==> config.mk <==
export PLATFORM = asap7
export DESIGN_NAME = data_mem_sequencer
export DESIGN_NICKNAME = d
export VERILOG_FILES = /design/src/rtl/data_mem_sequencer.sv
export SDC_FILE = /design/constraint.sdc
export NUM_CORES = 1
export LEC_CHECK = 0
export BUFFER_PORTS_ARGS = -buffer_cell BUFx2_ASAP7_75t_R
export CAP_MARGIN = 5
export CORE_UTILIZATION = 50
export CORNER = BC
export DETAILED_ROUTE_END_ITERATION = 8
export GPL_TIMING_DRIVEN = 0
export PLACE_DENSITY = 0.89
export SLEW_MARGIN = 20
export SYNTH_ARGS = -nofsm -noshare
export SYNTH_HDL_FRONTEND = slang
export SYNTH_SLANG_ARGS = --single-unit
==> constraint.sdc <==
# times in ps, capacitances in fF
create_clock -name clk -period 390 [get_ports clk]
set_clock_uncertainty 10 [all_clocks]
set_input_delay 39 -clock clk [delete_from_list [all_inputs] [get_ports clk]]
set_output_delay 39 -clock clk [all_outputs]
set_load 10 [all_outputs]
==> src/rtl/data_mem_sequencer.sv <==
// Load/store sequencer between the memory stage and a req/ack word memory.
// Checks legality, lane-aligns stores, and extends load data on completion.
module data_mem_sequencer #(
    parameter int N       = 32,
    parameter int TIMEOUT = 16
) (
    input  logic         clk,
    input  logic         rst_n,
    input  logic         start,
    input  logic [6:0]   opcode,
    input  logic [2:0]   funct3,
    input  logic [N-1:0] addr,
    input  logic [N-1:0] wdata,
    output logic         busy,
    output logic         done,
    output logic [N-1:0] rdata,
    output logic         err,
    output logic [1:0]   err_code,
    output logic         mem_req,
    output logic         mem_we,
    output logic [N-1:0] mem_addr,
    output logic [3:0]   mem_be,
    output logic [N-1:0] mem_wdata,
    input  logic         mem_ack,
    input  logic [N-1:0] mem_rdata
);

    localparam logic [6:0] OP_LOAD  = 7'b0000011;
    localparam logic [6:0] OP_STORE = 7'b0100011;
    localparam int         CW       = (TIMEOUT > 1) ? $clog2(TIMEOUT + 1) : 1;

    typedef enum logic [1:0] {IDLE, REQ, RESP} state_t;

    state_t          state_reg, state_next;
    logic [CW-1:0]   cnt_reg;
    logic [CW-1:0]   cnt_inc;
    logic [2:0]      funct3_reg;
    logic [1:0]      off_reg;
    logic [N-1:0]    rdata_reg;
    logic            err_reg;
    logic [1:0]      err_code_reg;
    logic            mem_we_reg;
    logic [N-1:0]    mem_addr_reg;
    logic [3:0]      mem_be_reg;
    logic [N-1:0]    mem_wdata_reg;

    logic            is_load, is_store, f3_legal, misaligned, accept, timeout_hit;
    logic [3:0]      be_calc;
    logic [N-1:0]    wdata_calc;
    logic [7:0]      rd_byte [4];
    logic [7:0]      byte_sel;
    logic [15:0]     half_sel;
    logic [N-1:0]    load_ext;

    // Request decode: funct3[1:0] is the access size for both loads and stores.
    always_comb begin
        is_load    = (opcode == OP_LOAD);
        is_store   = (opcode == OP_STORE);
        f3_legal   = 1'b0;
        misaligned = 1'b0;
        be_calc    = 4'b1111;
        wdata_calc = '0;
        if (is_load)
            f3_legal = (funct3 != 3'b011) && (funct3 != 3'b110) && (funct3 != 3'b111);
        else if (is_store)
            f3_legal = (funct3[2] == 1'b0) && (funct3[1:0] != 2'b11);
        case (funct3[1:0])
            2'b01:   misaligned = addr[0];
            2'b10:   misaligned = (addr[1:0] != 2'b00);
            default: misaligned = 1'b0;
        endcase
        if (is_store) begin
            case (funct3[1:0])
                2'b00: begin
                    be_calc    = 4'b0001 << addr[1:0];
                    wdata_calc = {4{wdata[7:0]}};
                end
                2'b01: begin
                    be_calc    = 4'b0011 << addr[1:0];
                    wdata_calc = {2{wdata[15:0]}};
                end
                default: begin
                    be_calc    = 4'b1111;
                    wdata_calc = wdata;
                end
            endcase
        end
        accept = start && (is_load || is_store);
    end

    generate
        for (genvar gi = 0; gi < 4; gi++) begin : g_lane
            assign rd_byte[gi] = mem_rdata[8*gi +: 8];
        end
    endgenerate

    // funct3[2] set means the unsigned load variant.
    always_comb begin
        byte_sel = rd_byte[off_reg];
        half_sel = off_reg[1] ? mem_rdata[31:16] : mem_rdata[15:0];
        case (funct3_reg[1:0])
            2'b00:   load_ext = {{(N-8){~funct3_reg[2] & byte_sel[7]}}, byte_sel};
            2'b01:   load_ext = {{(N-16){~funct3_reg[2] & half_sel[15]}}, half_sel};
            default: load_ext = mem_rdata;
        endcase
    end

    assign cnt_inc     = cnt_reg + CW'(1);
    assign timeout_hit = (TIMEOUT != 0) && (cnt_inc == CW'(TIMEOUT));

    always_comb begin
        state_next = state_reg;
        case (state_reg)
            IDLE: if (accept && f3_legal && !misaligned) state_next = REQ;
            REQ: begin
                if (mem_ack)          state_next = RESP;
                else if (timeout_hit) state_next = IDLE;
            end
            RESP:    state_next = IDLE;
            default: state_next = IDLE;
        endcase
    end

    always_ff @(posedge clk or negedge rst_n) begin
        if (!rst_n) state_reg <= IDLE;
        else        state_reg <= state_next;
    end

    always_ff @(posedge clk or negedge rst_n) begin
        if (!rst_n) begin
            cnt_reg       <= '0;
            funct3_reg    <= '0;
            off_reg       <= '0;
            rdata_reg     <= '0;
            err_reg       <= 1'b0;
            err_code_reg  <= '0;
            mem_we_reg    <= 1'b0;
            mem_addr_reg  <= '0;
            mem_be_reg    <= '0;
            mem_wdata_reg <= '0;
        end else begin
            err_reg <= 1'b0;
            case (state_reg)
                IDLE: begin
                    if (accept) begin
                        funct3_reg    <= funct3;
                        off_reg       <= addr[1:0];
                        mem_we_reg    <= is_store;
                        mem_addr_reg  <= {addr[N-1:2], 2'b00};
                        mem_be_reg    <= be_calc;
                        mem_wdata_reg <= wdata_calc;
                        cnt_reg       <= '0;
                        // Illegal funct3 outranks misalignment.
                        if (!f3_legal) begin
                            err_reg      <= 1'b1;
                            err_code_reg <= 2'b10;
                        end else if (misaligned) begin
                            err_reg      <= 1'b1;
                            err_code_reg <= 2'b01;
                        end
                    end
                end
                REQ: begin
                    if (mem_ack) begin
                        if (!mem_we_reg) rdata_reg <= load_ext;
                    end else if (timeout_hit) begin
                        err_reg      <= 1'b1;
                        err_code_reg <= 2'b11;
                    end else begin
                        cnt_reg <= cnt_inc;
                    end
                end
                default: ;
            endcase
        end
    end

    assign busy      = (state_reg != IDLE);
    assign done      = (state_reg == RESP);
    assign mem_req   = (state_reg == REQ);
    assign rdata     = rdata_reg;
    assign err       = err_reg;
    assign err_code  = err_code_reg;
    assign mem_we    = mem_we_reg;
    assign mem_addr  = mem_addr_reg;
    assign mem_be    = mem_be_reg;
    assign mem_wdata = mem_wdata_reg;

endmodule

==> asap7_excerpts/config.mk <==
# From asap7/config.mk (excerpt)
# A value set with ?= is a default, which the design's own settings replace.
export DONT_USE_CELLS          = *x1p*_ASAP7* *xp*_ASAP7*
export DONT_USE_CELLS          += SDF* ICG*
export PLACE_DENSITY ?= 0.60
export MIN_ROUTING_LAYER       ?= M2
export MIN_CLK_ROUTING_LAYER   ?= M4
export MAX_ROUTING_LAYER       ?= M7
==> asap7_excerpts/tech.lef <==
# From asap7/lef/asap7_tech_1x_201209.lef (excerpt)
LAYER M1
  TYPE ROUTING ;
  DIRECTION VERTICAL ;
  PITCH 0.036 ;
  WIDTH 0.018 ;
END M1
LAYER M2
  TYPE ROUTING ;
  DIRECTION HORIZONTAL ;
  WIDTH 0.018 ;
  PITCH 0.045 0.036 ;
END M2
LAYER M3
  TYPE ROUTING ;
  DIRECTION VERTICAL ;
  PITCH 0.036 ;
  WIDTH 0.018 ;
END M3
LAYER M4
  TYPE ROUTING ;
  DIRECTION HORIZONTAL ;
  PITCH 0.048 ;
  WIDTH 0.024 ;
END M4
LAYER M5
  TYPE ROUTING ;
  DIRECTION VERTICAL ;
  PITCH 0.048 ;
  WIDTH 0.024 ;
END M5
LAYER M6
  TYPE ROUTING ;
  DIRECTION HORIZONTAL ;
  PITCH 0.064 ;
  WIDTH 0.032 ;
END M6
LAYER M7
  TYPE ROUTING ;
  DIRECTION VERTICAL ;
  PITCH 0.064 ;
  WIDTH 0.032 ;
  TYPE ROUTING ;
  DIRECTION VERTICAL ;
END M7
# From asap7/lef/asap7sc7p5t_28_R_1x_220121a.lef (excerpt)
SITE asap7sc7p5t
  CLASS CORE ;
  SIZE 0.054 BY 0.270 ;
END asap7sc7p5t
==> asap7_excerpts/setRC.tcl <==
# From asap7/setRC.tcl (excerpt)
# kohm/um and fF/um, for estimates until the routed wires are extracted.
set_layer_rc -layer M2 -resistance 4.62311E-02 -capacitance 1.84542E-01
set_layer_rc -layer M3 -resistance 3.63251E-02 -capacitance 1.53955E-01
set_layer_rc -layer M4 -resistance 2.03083E-02 -capacitance 1.89434E-01
set_layer_rc -layer M5 -resistance 1.93005E-02 -capacitance 1.71593E-01
set_layer_rc -layer M6 -resistance 1.18619E-02 -capacitance 1.76146E-01
set_layer_rc -layer M7 -resistance 1.25311E-02 -capacitance 1.47030E-01
set_wire_rc -signal -resistance 3.23151E-02 -capacitance 1.73323E-01
set_wire_rc -clock -resistance 5.13971E-02 -capacitance 1.44549E-01
==> asap7_excerpts/cells.lib <==
/* Parts of the Liberty data used for synthesis and timing (excerpt, values as in the source).
   Cells: for some kinds of gate, the type with the most instances after synthesis. It also covers
   part of the worst setup path after synthesis. Some of that path's arcs have their delay table,
   with only the index points near the path's slews and loads. Where several tables fit an arc's
   edges, the slowest sets its delay; tables that set no delay on this path are left out. All files
   have the units and conditions of the first. Other cells, attributes and tables are omitted. */
/* asap7/lib/NLDM/asap7sc7p5t_AO_RVT_FF_nldm_211120.lib.gz */
library (asap7sc7p5t_AO_RVT_FF_nldm_211120) {
  delay_model : table_lookup;
  capacitive_load_unit (1,ff);
  leakage_power_unit : "1pW";
  time_unit : "1ps";
  voltage_unit : "1V";
  input_threshold_pct_fall : 50;
  input_threshold_pct_rise : 50;
  nom_temperature : 0;
  nom_voltage : 0.77;
  output_threshold_pct_fall : 50;
  output_threshold_pct_rise : 50;
  slew_lower_threshold_pct_fall : 10;
  slew_lower_threshold_pct_rise : 10;
  slew_upper_threshold_pct_fall : 90;
  slew_upper_threshold_pct_rise : 90;
  operating_conditions (PVT_0P77V_0C) {
    process : 1;
    temperature : 0;
    voltage : 0.77;
  }
  lu_table_template (delay_template_7x7_x1) {
    variable_1 : input_net_transition;
    variable_2 : total_output_net_capacitance;
  }
  cell (AO21x1_ASAP7_75t_R) {
    area : 0.08748;
    leakage_power () {
      value : 82.0151;
    }
    pin (Y) {
      direction : output;
      function : "(A1 * A2) + (B)";
      max_capacitance : 46.08;
      timing () {
        related_pin : "B";
        timing_sense : positive_unate;
        timing_type : combinational;
        when : "(!A1 * A2)";
        cell_fall (delay_template_7x7_x1) {
          index_1 ("5, 10");
          index_2 ("0.72, 1.44");
          values ( \
            "14.9859, 17.1689", \
            "16.1007, 18.2854" \
          );
        }
      }
    }
    pin (A1) {
      direction : input;
      capacitance : 0.620008;
    }
    pin (A2) {
      direction : input;
      capacitance : 0.634173;
    }
    pin (B) {
      direction : input;
      capacitance : 0.634463;
    }
  }
}
/* asap7/lib/NLDM/asap7sc7p5t_INVBUF_RVT_FF_nldm_220122.lib.gz */
library (asap7sc7p5t_INVBUF_RVT_FF_nldm_211120) {
  lu_table_template (delay_template_7x7_x1) {
    variable_1 : input_net_transition;
    variable_2 : total_output_net_capacitance;
  }
  cell (BUFx2_ASAP7_75t_R) {
    area : 0.0729;
    leakage_power () {
      value : 86.9786;
    }
    pin (Y) {
      direction : output;
      function : "A";
      max_capacitance : 92.16;
    }
    pin (A) {
      direction : input;
      capacitance : 0.577042;
    }
  }
  cell (BUFx6f_ASAP7_75t_R) {
    area : 0.1458;
    pin (Y) {
      direction : output;
      function : "A";
      max_capacitance : 184.32;
      timing () {
        related_pin : "A";
        timing_sense : positive_unate;
        timing_type : combinational;
        cell_fall (delay_template_7x7_x1) {
          index_1 ("5, 10, 20, 40");
          index_2 ("5.76, 11.52");
          values ( \
            "13.293, 16.0337", \
            "14.9841, 17.745", \
            "18.0847, 20.795", \
            "22.59, 25.426" \
          );
        }
      }
    }
    pin (A) {
      direction : input;
      capacitance : 1.33316;
    }
  }
  cell (INVx1_ASAP7_75t_R) {
    area : 0.04374;
    leakage_power () {
      value : 32.6162;
    }
    pin (Y) {
      direction : output;
      function : "!A";
      max_capacitance : 46.08;
    }
    pin (A) {
      direction : input;
      capacitance : 0.683716;
    }
  }
}
/* asap7/lib/NLDM/asap7sc7p5t_OA_RVT_FF_nldm_211120.lib.gz */
library (asap7sc7p5t_OA_RVT_FF_nldm_211120) {
  lu_table_template (delay_template_7x7_x1) {
    variable_1 : input_net_transition;
    variable_2 : total_output_net_capacitance;
  }
  cell (OAI21x1_ASAP7_75t_R) {
    area : 0.11664;
    pin (Y) {
      direction : output;
      function : "(!A1 * !A2) + (!B)";
      max_capacitance : 46.08;
      timing () {
        related_pin : "A2";
        timing_sense : negative_unate;
        timing_type : combinational;
        cell_rise (delay_template_7x7_x1) {
          index_1 ("5, 10");
          index_2 ("5.76, 11.52");
          values ( \
            "20.5259, 35.1274", \
            "21.754, 36.3768" \
          );
        }
      }
    }
    pin (A1) {
      direction : input;
      capacitance : 1.23921;
    }
    pin (A2) {
      direction : input;
      capacitance : 1.07892;
    }
    pin (B) {
      direction : input;
      capacitance : 1.37889;
    }
  }
}
/* asap7/lib/NLDM/asap7sc7p5t_SIMPLE_RVT_FF_nldm_211120.lib.gz */
library (asap7sc7p5t_SIMPLE_RVT_FF_nldm_250407) {
  lu_table_template (delay_template_7x7) {
    variable_1 : input_net_transition;
    variable_2 : total_output_net_capacitance;
  }
  cell (AND2x2_ASAP7_75t_R) {
    area : 0.08748;
    pin (Y) {
      direction : output;
      function : "(A * B)";
      max_capacitance : 92.16;
      timing () {
        related_pin : "A";
        timing_sense : positive_unate;
        timing_type : combinational;
        cell_fall (delay_template_7x7) {
          index_1 ("5, 10");
          index_2 ("1.44, 2.88");
          values ( \
            "14.7889, 17.0451", \
            "16.4898, 18.7461" \
          );
        }
      }
    }
    pin (A) {
      direction : input;
      capacitance : 0.565527;
    }
    pin (B) {
      direction : input;
      capacitance : 0.577011;
    }
  }
  cell (AND3x1_ASAP7_75t_R) {
    area : 0.08748;
    cell_leakage_power : 64.4823;
    leakage_power () {
      value : 64.4823;
    }
    pin (Y) {
      direction : output;
      function : "(A * B * C)";
      max_capacitance : 46.08;
    }
    pin (A) {
      direction : input;
      capacitance : 0.653322;
    }
    pin (B) {
      direction : input;
      capacitance : 0.612447;
    }
    pin (C) {
      direction : input;
      capacitance : 0.645417;
    }
  }
}
/* asap7/lib/NLDM/asap7sc7p5t_SEQ_RVT_FF_nldm_220123.lib */
library (asap7sc7p5t_SEQ_RVT_FF_nldm_220123) {
  cell (DFFASRHQNx1_ASAP7_75t_R) {
    area : 0.37908;
    leakage_power () {
      value : 190.671;
    }
    pin (QN) {
      direction : output;
      function : "IQN";
      max_capacitance : 46.08;
    }
    pin (CLK) {
      direction : input;
      capacitance : 0.503152;
    }
    pin (D) {
      direction : input;
      capacitance : 0.623429;
    }
    pin (RESETN) {
      direction : input;
      capacitance : 0.802909;
    }
    pin (SETN) {
      direction : input;
      capacitance : 1.16446;
    }
    ff (IQN,IQNN) {
      clear : "!SETN";
      clocked_on : "CLK";
      next_state : "!D";
      preset : "!RESETN";
    }
  }
}
# Yosys cells after proc, flatten, opt, wreduce, memory -nomap -nowiden
# Index checks and enable logic that the tools add are counted.
# word_totals
latch_bits	0
n_memories	0
ramBits	0
register_bits	114
input_bits	110
rom_bits	0
elab_cells	91
# op_classes
n_addsub	1
reduce_logical	19
bitwise	6
n_lt_le_gt_ge	1
muxes	32
n_div	0
n_mul	0
shifts	2
eq_ne	19
# ops
op	n
one-hot mux 32 bit (2 select lines)	2
2-to-1 mux 32 bit	1
binary-select mux 8 bit (select 2 bit)	1
2-to-1 mux 16 bit	1
2-to-1 mux 2 bit	8
2-to-1 mux 8 bit	2
2-to-1 mux 5 bit	3
!= test 2 bit, second input constant	5
one-hot mux 5 bit (2 select lines)	1
!= test 3 bit, second input constant	3
one-hot mux 2 bit (2 select lines)	2
one-hot mux 4 bit (2 select lines)	1
== test 7 x 2 -> 1 bit, second input constant	1
== test 7 x 6 -> 1 bit, second input constant	1
2-to-1 mux 1 bit	7
== test 2 x 1 -> 1 bit, second input constant	3
logical AND 1 bit	6
logical NOT 2 bit	3
nonzero test 2 bit	3
adder 5 x 1 -> 5 bit, second input constant	1
== test 5 bit, second input constant	1
AND reduction 5 bit	1
== test 2 bit, second input constant	2
2-to-1 mux 4 bit	1
15 further kinds	20

# Depth between registers and ports, before layout
# depth
ltp_word	8
depth_mapped	8
depth_no_buf	5

# Worst setup path after synthesis
# OpenSTA, ideal clock, no wires.
# synth_path
path_type	register to register
startpoint	register off_reg[1]
endpoint	register rdata_reg[19], in the netlist rdata[19]
n_path_buf	3
setup_slack_ps	180.5
t_arrival_ps	191.9
setup_ps	7.6
stages_incl_launch_ff	9
cell_sequence	DFFASRHQNx1 > BUFx6f > AND2x2 > AO21x1 > AO32x1 > BUFx6f > OAI21x1 > BUFx12f > AOI22x1
# synth_via
elab_chain_len	6
# synth_lines
element	line_no	rtl
start: declaration	38	logic [1:0] off_reg;
start signal: assignment	147	off_reg <= addr[1:0];
inverter 2 -> 3 bit (not written as such)	99	byte_sel = rd_byte[off_reg];
binary-select mux 8 bit (select 2 bit)	99	
2-to-1 mux 8 bit (not written as such) (2 in series)	99	
AND 1 bit	102	2'b00: load_ext = {{(N-8){~funct3_reg[2] & byte_sel[7]}}, byte_sel};
one-hot mux 32 bit (2 select lines) *	101	case (funct3_reg[1:0])
end signal: assignment	165	if (!mem_we_reg) rdata_reg <= load_ext;
end: declaration	39	logic [N-1:0] rdata_reg;
# Every way passes the cells marked *; elsewhere a longest branch is shown, timed or not. The select of a mux whose other input is x is not followed.
# A chain may end at the register's enable or synchronous reset.

# Final worst setup path
# layout_path
startpoint	register state_reg[0]
endpoint	output port mem_req
# layout_via
elab_chain_len	1
# layout_lines
element	line_no	rtl
start: declaration	34	state_t state_reg, state_next;
start signal: assignment	126	else state_reg <= state_next;
== test 2 x 1 -> 1 bit	180	assign mem_req = (state_reg == REQ);
end: declaration	19	output logic mem_req,
# No other way between the ends.

# Use of the excerpt's cells after synthesis
# synth_cells_by_type
cell	n	area_um2
INVx1	120	5.249
DFFASRHQNx1	114	43.215
AO21x1	90	7.873
AND3x1	43	3.762
BUFx2	39	2.843
AND2x2	33	2.887
OAI21x1	5	0.583
BUFx6f	2	0.292
types not in the excerpt (26)	179	21.316
all cells	625	88.019

# Slew, load and delay along the worst setup path after synthesis
# OpenSTA, ideal clock, no wires.
# synth_path_start
path_type	register to register
launch_clock_arrival_ps	0.0
# synth_arcs
cell	arc	edges	input_transition_ps	fanout	output_load_fF	arc_delay_ps	out_arrival_ps
DFFASRHQNx1	CLK->QN	rise->fall	0.0	1	1.33	38.3	38.3
BUFx6f	A->Y	fall->fall	18.3	10	6.22	17.8	56.1
AND2x2	A->Y	fall->fall	9.0	2	1.87	16.8	72.9
AO21x1	B->Y	fall->fall	8.3	1	0.47	15.0	87.9
AO32x1	A2->Y	fall->fall	6.0	1	1.33	22.5	110.4
BUFx6f	A->Y	fall->fall	11.6	10	6.88	16.0	126.4
OAI21x1	A2->Y	fall->rise	9.3	7	10.01	32.4	158.8
BUFx12f	A->Y	rise->rise	62.6	10	12.34	23.9	182.7
AOI22x1	B2->Y	rise->fall	12.3	1	0.62	9.2	191.9
# synth_path_end
t_arrival_ps	191.9
required_time_ps	372.4
setup_slack_ps	180.5

==> impl_metrics.env <==
export IMPL_status="completed"
export IMPL_path_delay_family="flip-flops"
export IMPL_final_area_sq_um=126
export IMPL_die_area_sq_um=233
export IMPL_die_w_um=15.3
export IMPL_clk_pin_slew_ps=10
export IMPL_yosys_area_top_type_share=0.491
export IMPL_first_global_vias=7578
export IMPL_ir_drop_uv=4300
export IMPL_yosysTopAreaCell="DFFASRHQNx1"
export IMPL_power_frac_clock=0.455
export IMPL_timing_hold_violations_final=0
export IMPL_synthTopCellsByArea="DFFASRHQNx1, AO21x1, INVx1"
export IMPL_coreArea_sq_um=171
export IMPL_worstPathArrival_ps=192
export IMPL_cts_made_buffers=17
export IMPL_internal_power_mw=0.838
export IMPL_ioPinCount=217
export IMPL_routed_wl_um=2520
export IMPL_clkSinkCount=114
export IMPL_p_leak_nw=66.1
export IMPL_crit_fanout=7
export IMPL_vias_per_cell=6.76
export IMPL_diodes=0
export IMPL_placed_cell_area_sq_um=112
export IMPL_grt_ovfl_total=0
export IMPL_crit_chain="INVx1, AND2x2, BUFx2"
export IMPL_syn_to_final_growth_pct=43.3
export IMPL_first_pass_iters=4
export IMPL_wl_m3_um=1260
export IMPL_p_sw_mw=0.411
export IMPL_required_ps=341
export IMPL_end_kind="output port"
export IMPL_cts_setup_buffers=0
export IMPL_place_congestion=0.617
export IMPL_finalNetCount=1200
export IMPL_synth_flop_cell="DFFASRHQNx1"
export IMPL_slowest_stage="DFFASRHQNx1"
export IMPL_clk_latency_ps=61
export IMPL_powerDensity_nw_per_um2=9900
export IMPL_setup_viol=0
export IMPL_syn_inst=625
export IMPL_syn_area_sq_um=88.0
export IMPL_final_common_cell="BUFx2"
export IMPL_placementRows=48
export IMPL_path_buf_inv=2
export IMPL_rsz0062_at_grt="no"
export IMPL_worst_pin_slew_ps=109
export IMPL_final_min_clock_period_ps=241
export IMPL_max_slew_margin=0.659
export IMPL_slowest_delay_ps=58
export IMPL_mostFrequentLayoutCells="BUFx2, INVx1, DFFASRHQNx1, TIEHIx1, AO21x1"
export IMPL_grt_pass1_wl_um=3810
export IMPL_pwr_share_seq=0.281
export IMPL_cts_max_path_buffers=2
export IMPL_synth_async_reset_ratio=1.00
export IMPL_io_buffers=214
export IMPL_path_class="reg -> out"
export IMPL_fillers=743
export IMPL_grt_max_degree=44
export IMPL_finalWorstSetupSlack_ps=149
export IMPL_multiInputGateArea_sq_um=35.9
export IMPL_cts_tree="built"
export IMPL_synth_cell_type_count=34
export IMPL_timing_fmax_ghz=4.15
export IMPL_num_vias=8098
export IMPL_initial_core_util=0.513
export IMPL_drv_cap=0
export IMPL_dpl_hpwl_um=1770
export IMPL_slew_violations=0
export IMPL_seq_area_frac_synth=0.491
export IMPL_start_kind="register"
export IMPL_wire_per_inst_um=2.11
export IMPL_synth_warnings=1
export IMPL_final_util=0.736
export IMPL_gr_usage_all_layers=0.130
export IMPL_m2_length_um=736
export IMPL_layout_drive_gt1_share=0.456
export IMPL_setup_tns_ps=0
export IMPL_combPwrFrac=0.265
export IMPL_ant_nets=0
export IMPL_cts_resized_gates=0
export IMPL_synth_avg_cell_area_sq_um=0.141
export IMPL_cts_hold_buf=103
export IMPL_synth_seq_cells=114
export IMPL_register_area_sq_um=43.2
export IMPL_dr_wl_m4_um=396
export IMPL_die_h_um=15.3
export IMPL_cts_root_buf="BUFx4"
export IMPL_finalCritPeriodShare=0.618
export IMPL_detailedPlace_worstSlack_ps=163
export IMPL_worstHoldPathType="in -> reg"
export IMPL_hold_slack_ps=1.76
export IMPL_route_detailed_drc=0
export IMPL_cts_max_level=4
export IMPL_drtIter0Drc=179
export IMPL_swShare=0.329
## metrics by stage
stage	power (mW)	cells
global route	1.28	1198
global placement	0.651	1049
detailed placement	0.656	1051
finish	1.25	1198
floorplan	0.569	739
CTS	1.24	1185
## cells in the mapped netlist (2+ instances only)
cell type,number
AND2x2,33
AND3x1,43
AND4x1,3
AO21x1,90
AO222x2,14
AO22x1,24
AO32x1,3
AOI21x1,18
AOI22x1,21
BUFx2,39
BUFx6f,2
DFFASRHQNx1,114
INVx1,120
NAND2x1,21
NOR2x1,7
NOR3x1,2
OA211x2,9
OA21x2,26
OAI21x1,5
OR2x2,10
OR3x1,5
OR4x1,4
## kinds of logic after synthesis
| logic type | synth area share |
|---|---|
| buf+inv | 0.100 |
| compound gates | 0.272 |
| other cells | 0.000994 |
| simple gates | 0.136 |
| flops | 0.491 |
## worst reg2reg max path: stages, from the launching register on
cell	delay, ps
DFFASRHQNx1	42
BUFx6f	18
AND2x4	17
AO21x1	17
AO32x1	25
BUFx6f	17
OAI21x1	37
BUFx12f	26
AOI22x1	13
## worst paths after layout
kind,cells past startpoint,start,endpoint,slack (ps)
max,3,state_reg[0],mem_req,149
min,4,mem_rdata[26],rdata[26],2
max reg2reg,8,off_reg[1],rdata[27],161
min reg2reg,1,mem_be[1],mem_be[1],29
max in group asynchronous,6,rst_n,mem_addr[2],299
min in group asynchronous,5,rst_n,mem_wdata[4],8
## per-layer routing
metal	track usage	part of all wire
M2	0.265	0.29
M3	0.267	0.50
M4	0.0587	0.16
M5	0.0461	0.052
M6	0	0
M7	0	0
## layout make-up
cell class	count	area share
clock inverters	5	0.00324
well taps	96	0.0222
tie cells	116	0.0402
flip-flops and latches	114	0.343
inverters	120	0.0416
clock buffers	26	0.0412
repair buffers	332	0.196
plain buffers	44	0.0284
multi-input cells	345	0.285
## power by group through the flow
stage | sequential [mW] | combinational [mW] | clock (mW)
after global routing | 0.352 | 0.340 | 0.584
after floorplan | 0.353 | 0.216 | 0
after detailed placement | 0.356 | 0.300 | 0
after CTS | 0.350 | 0.324 | 0.567
after global placement | 0.356 | 0.295 | 0
final | 0.350 | 0.330 | 0.568
(Power assumes the default switching activity.)
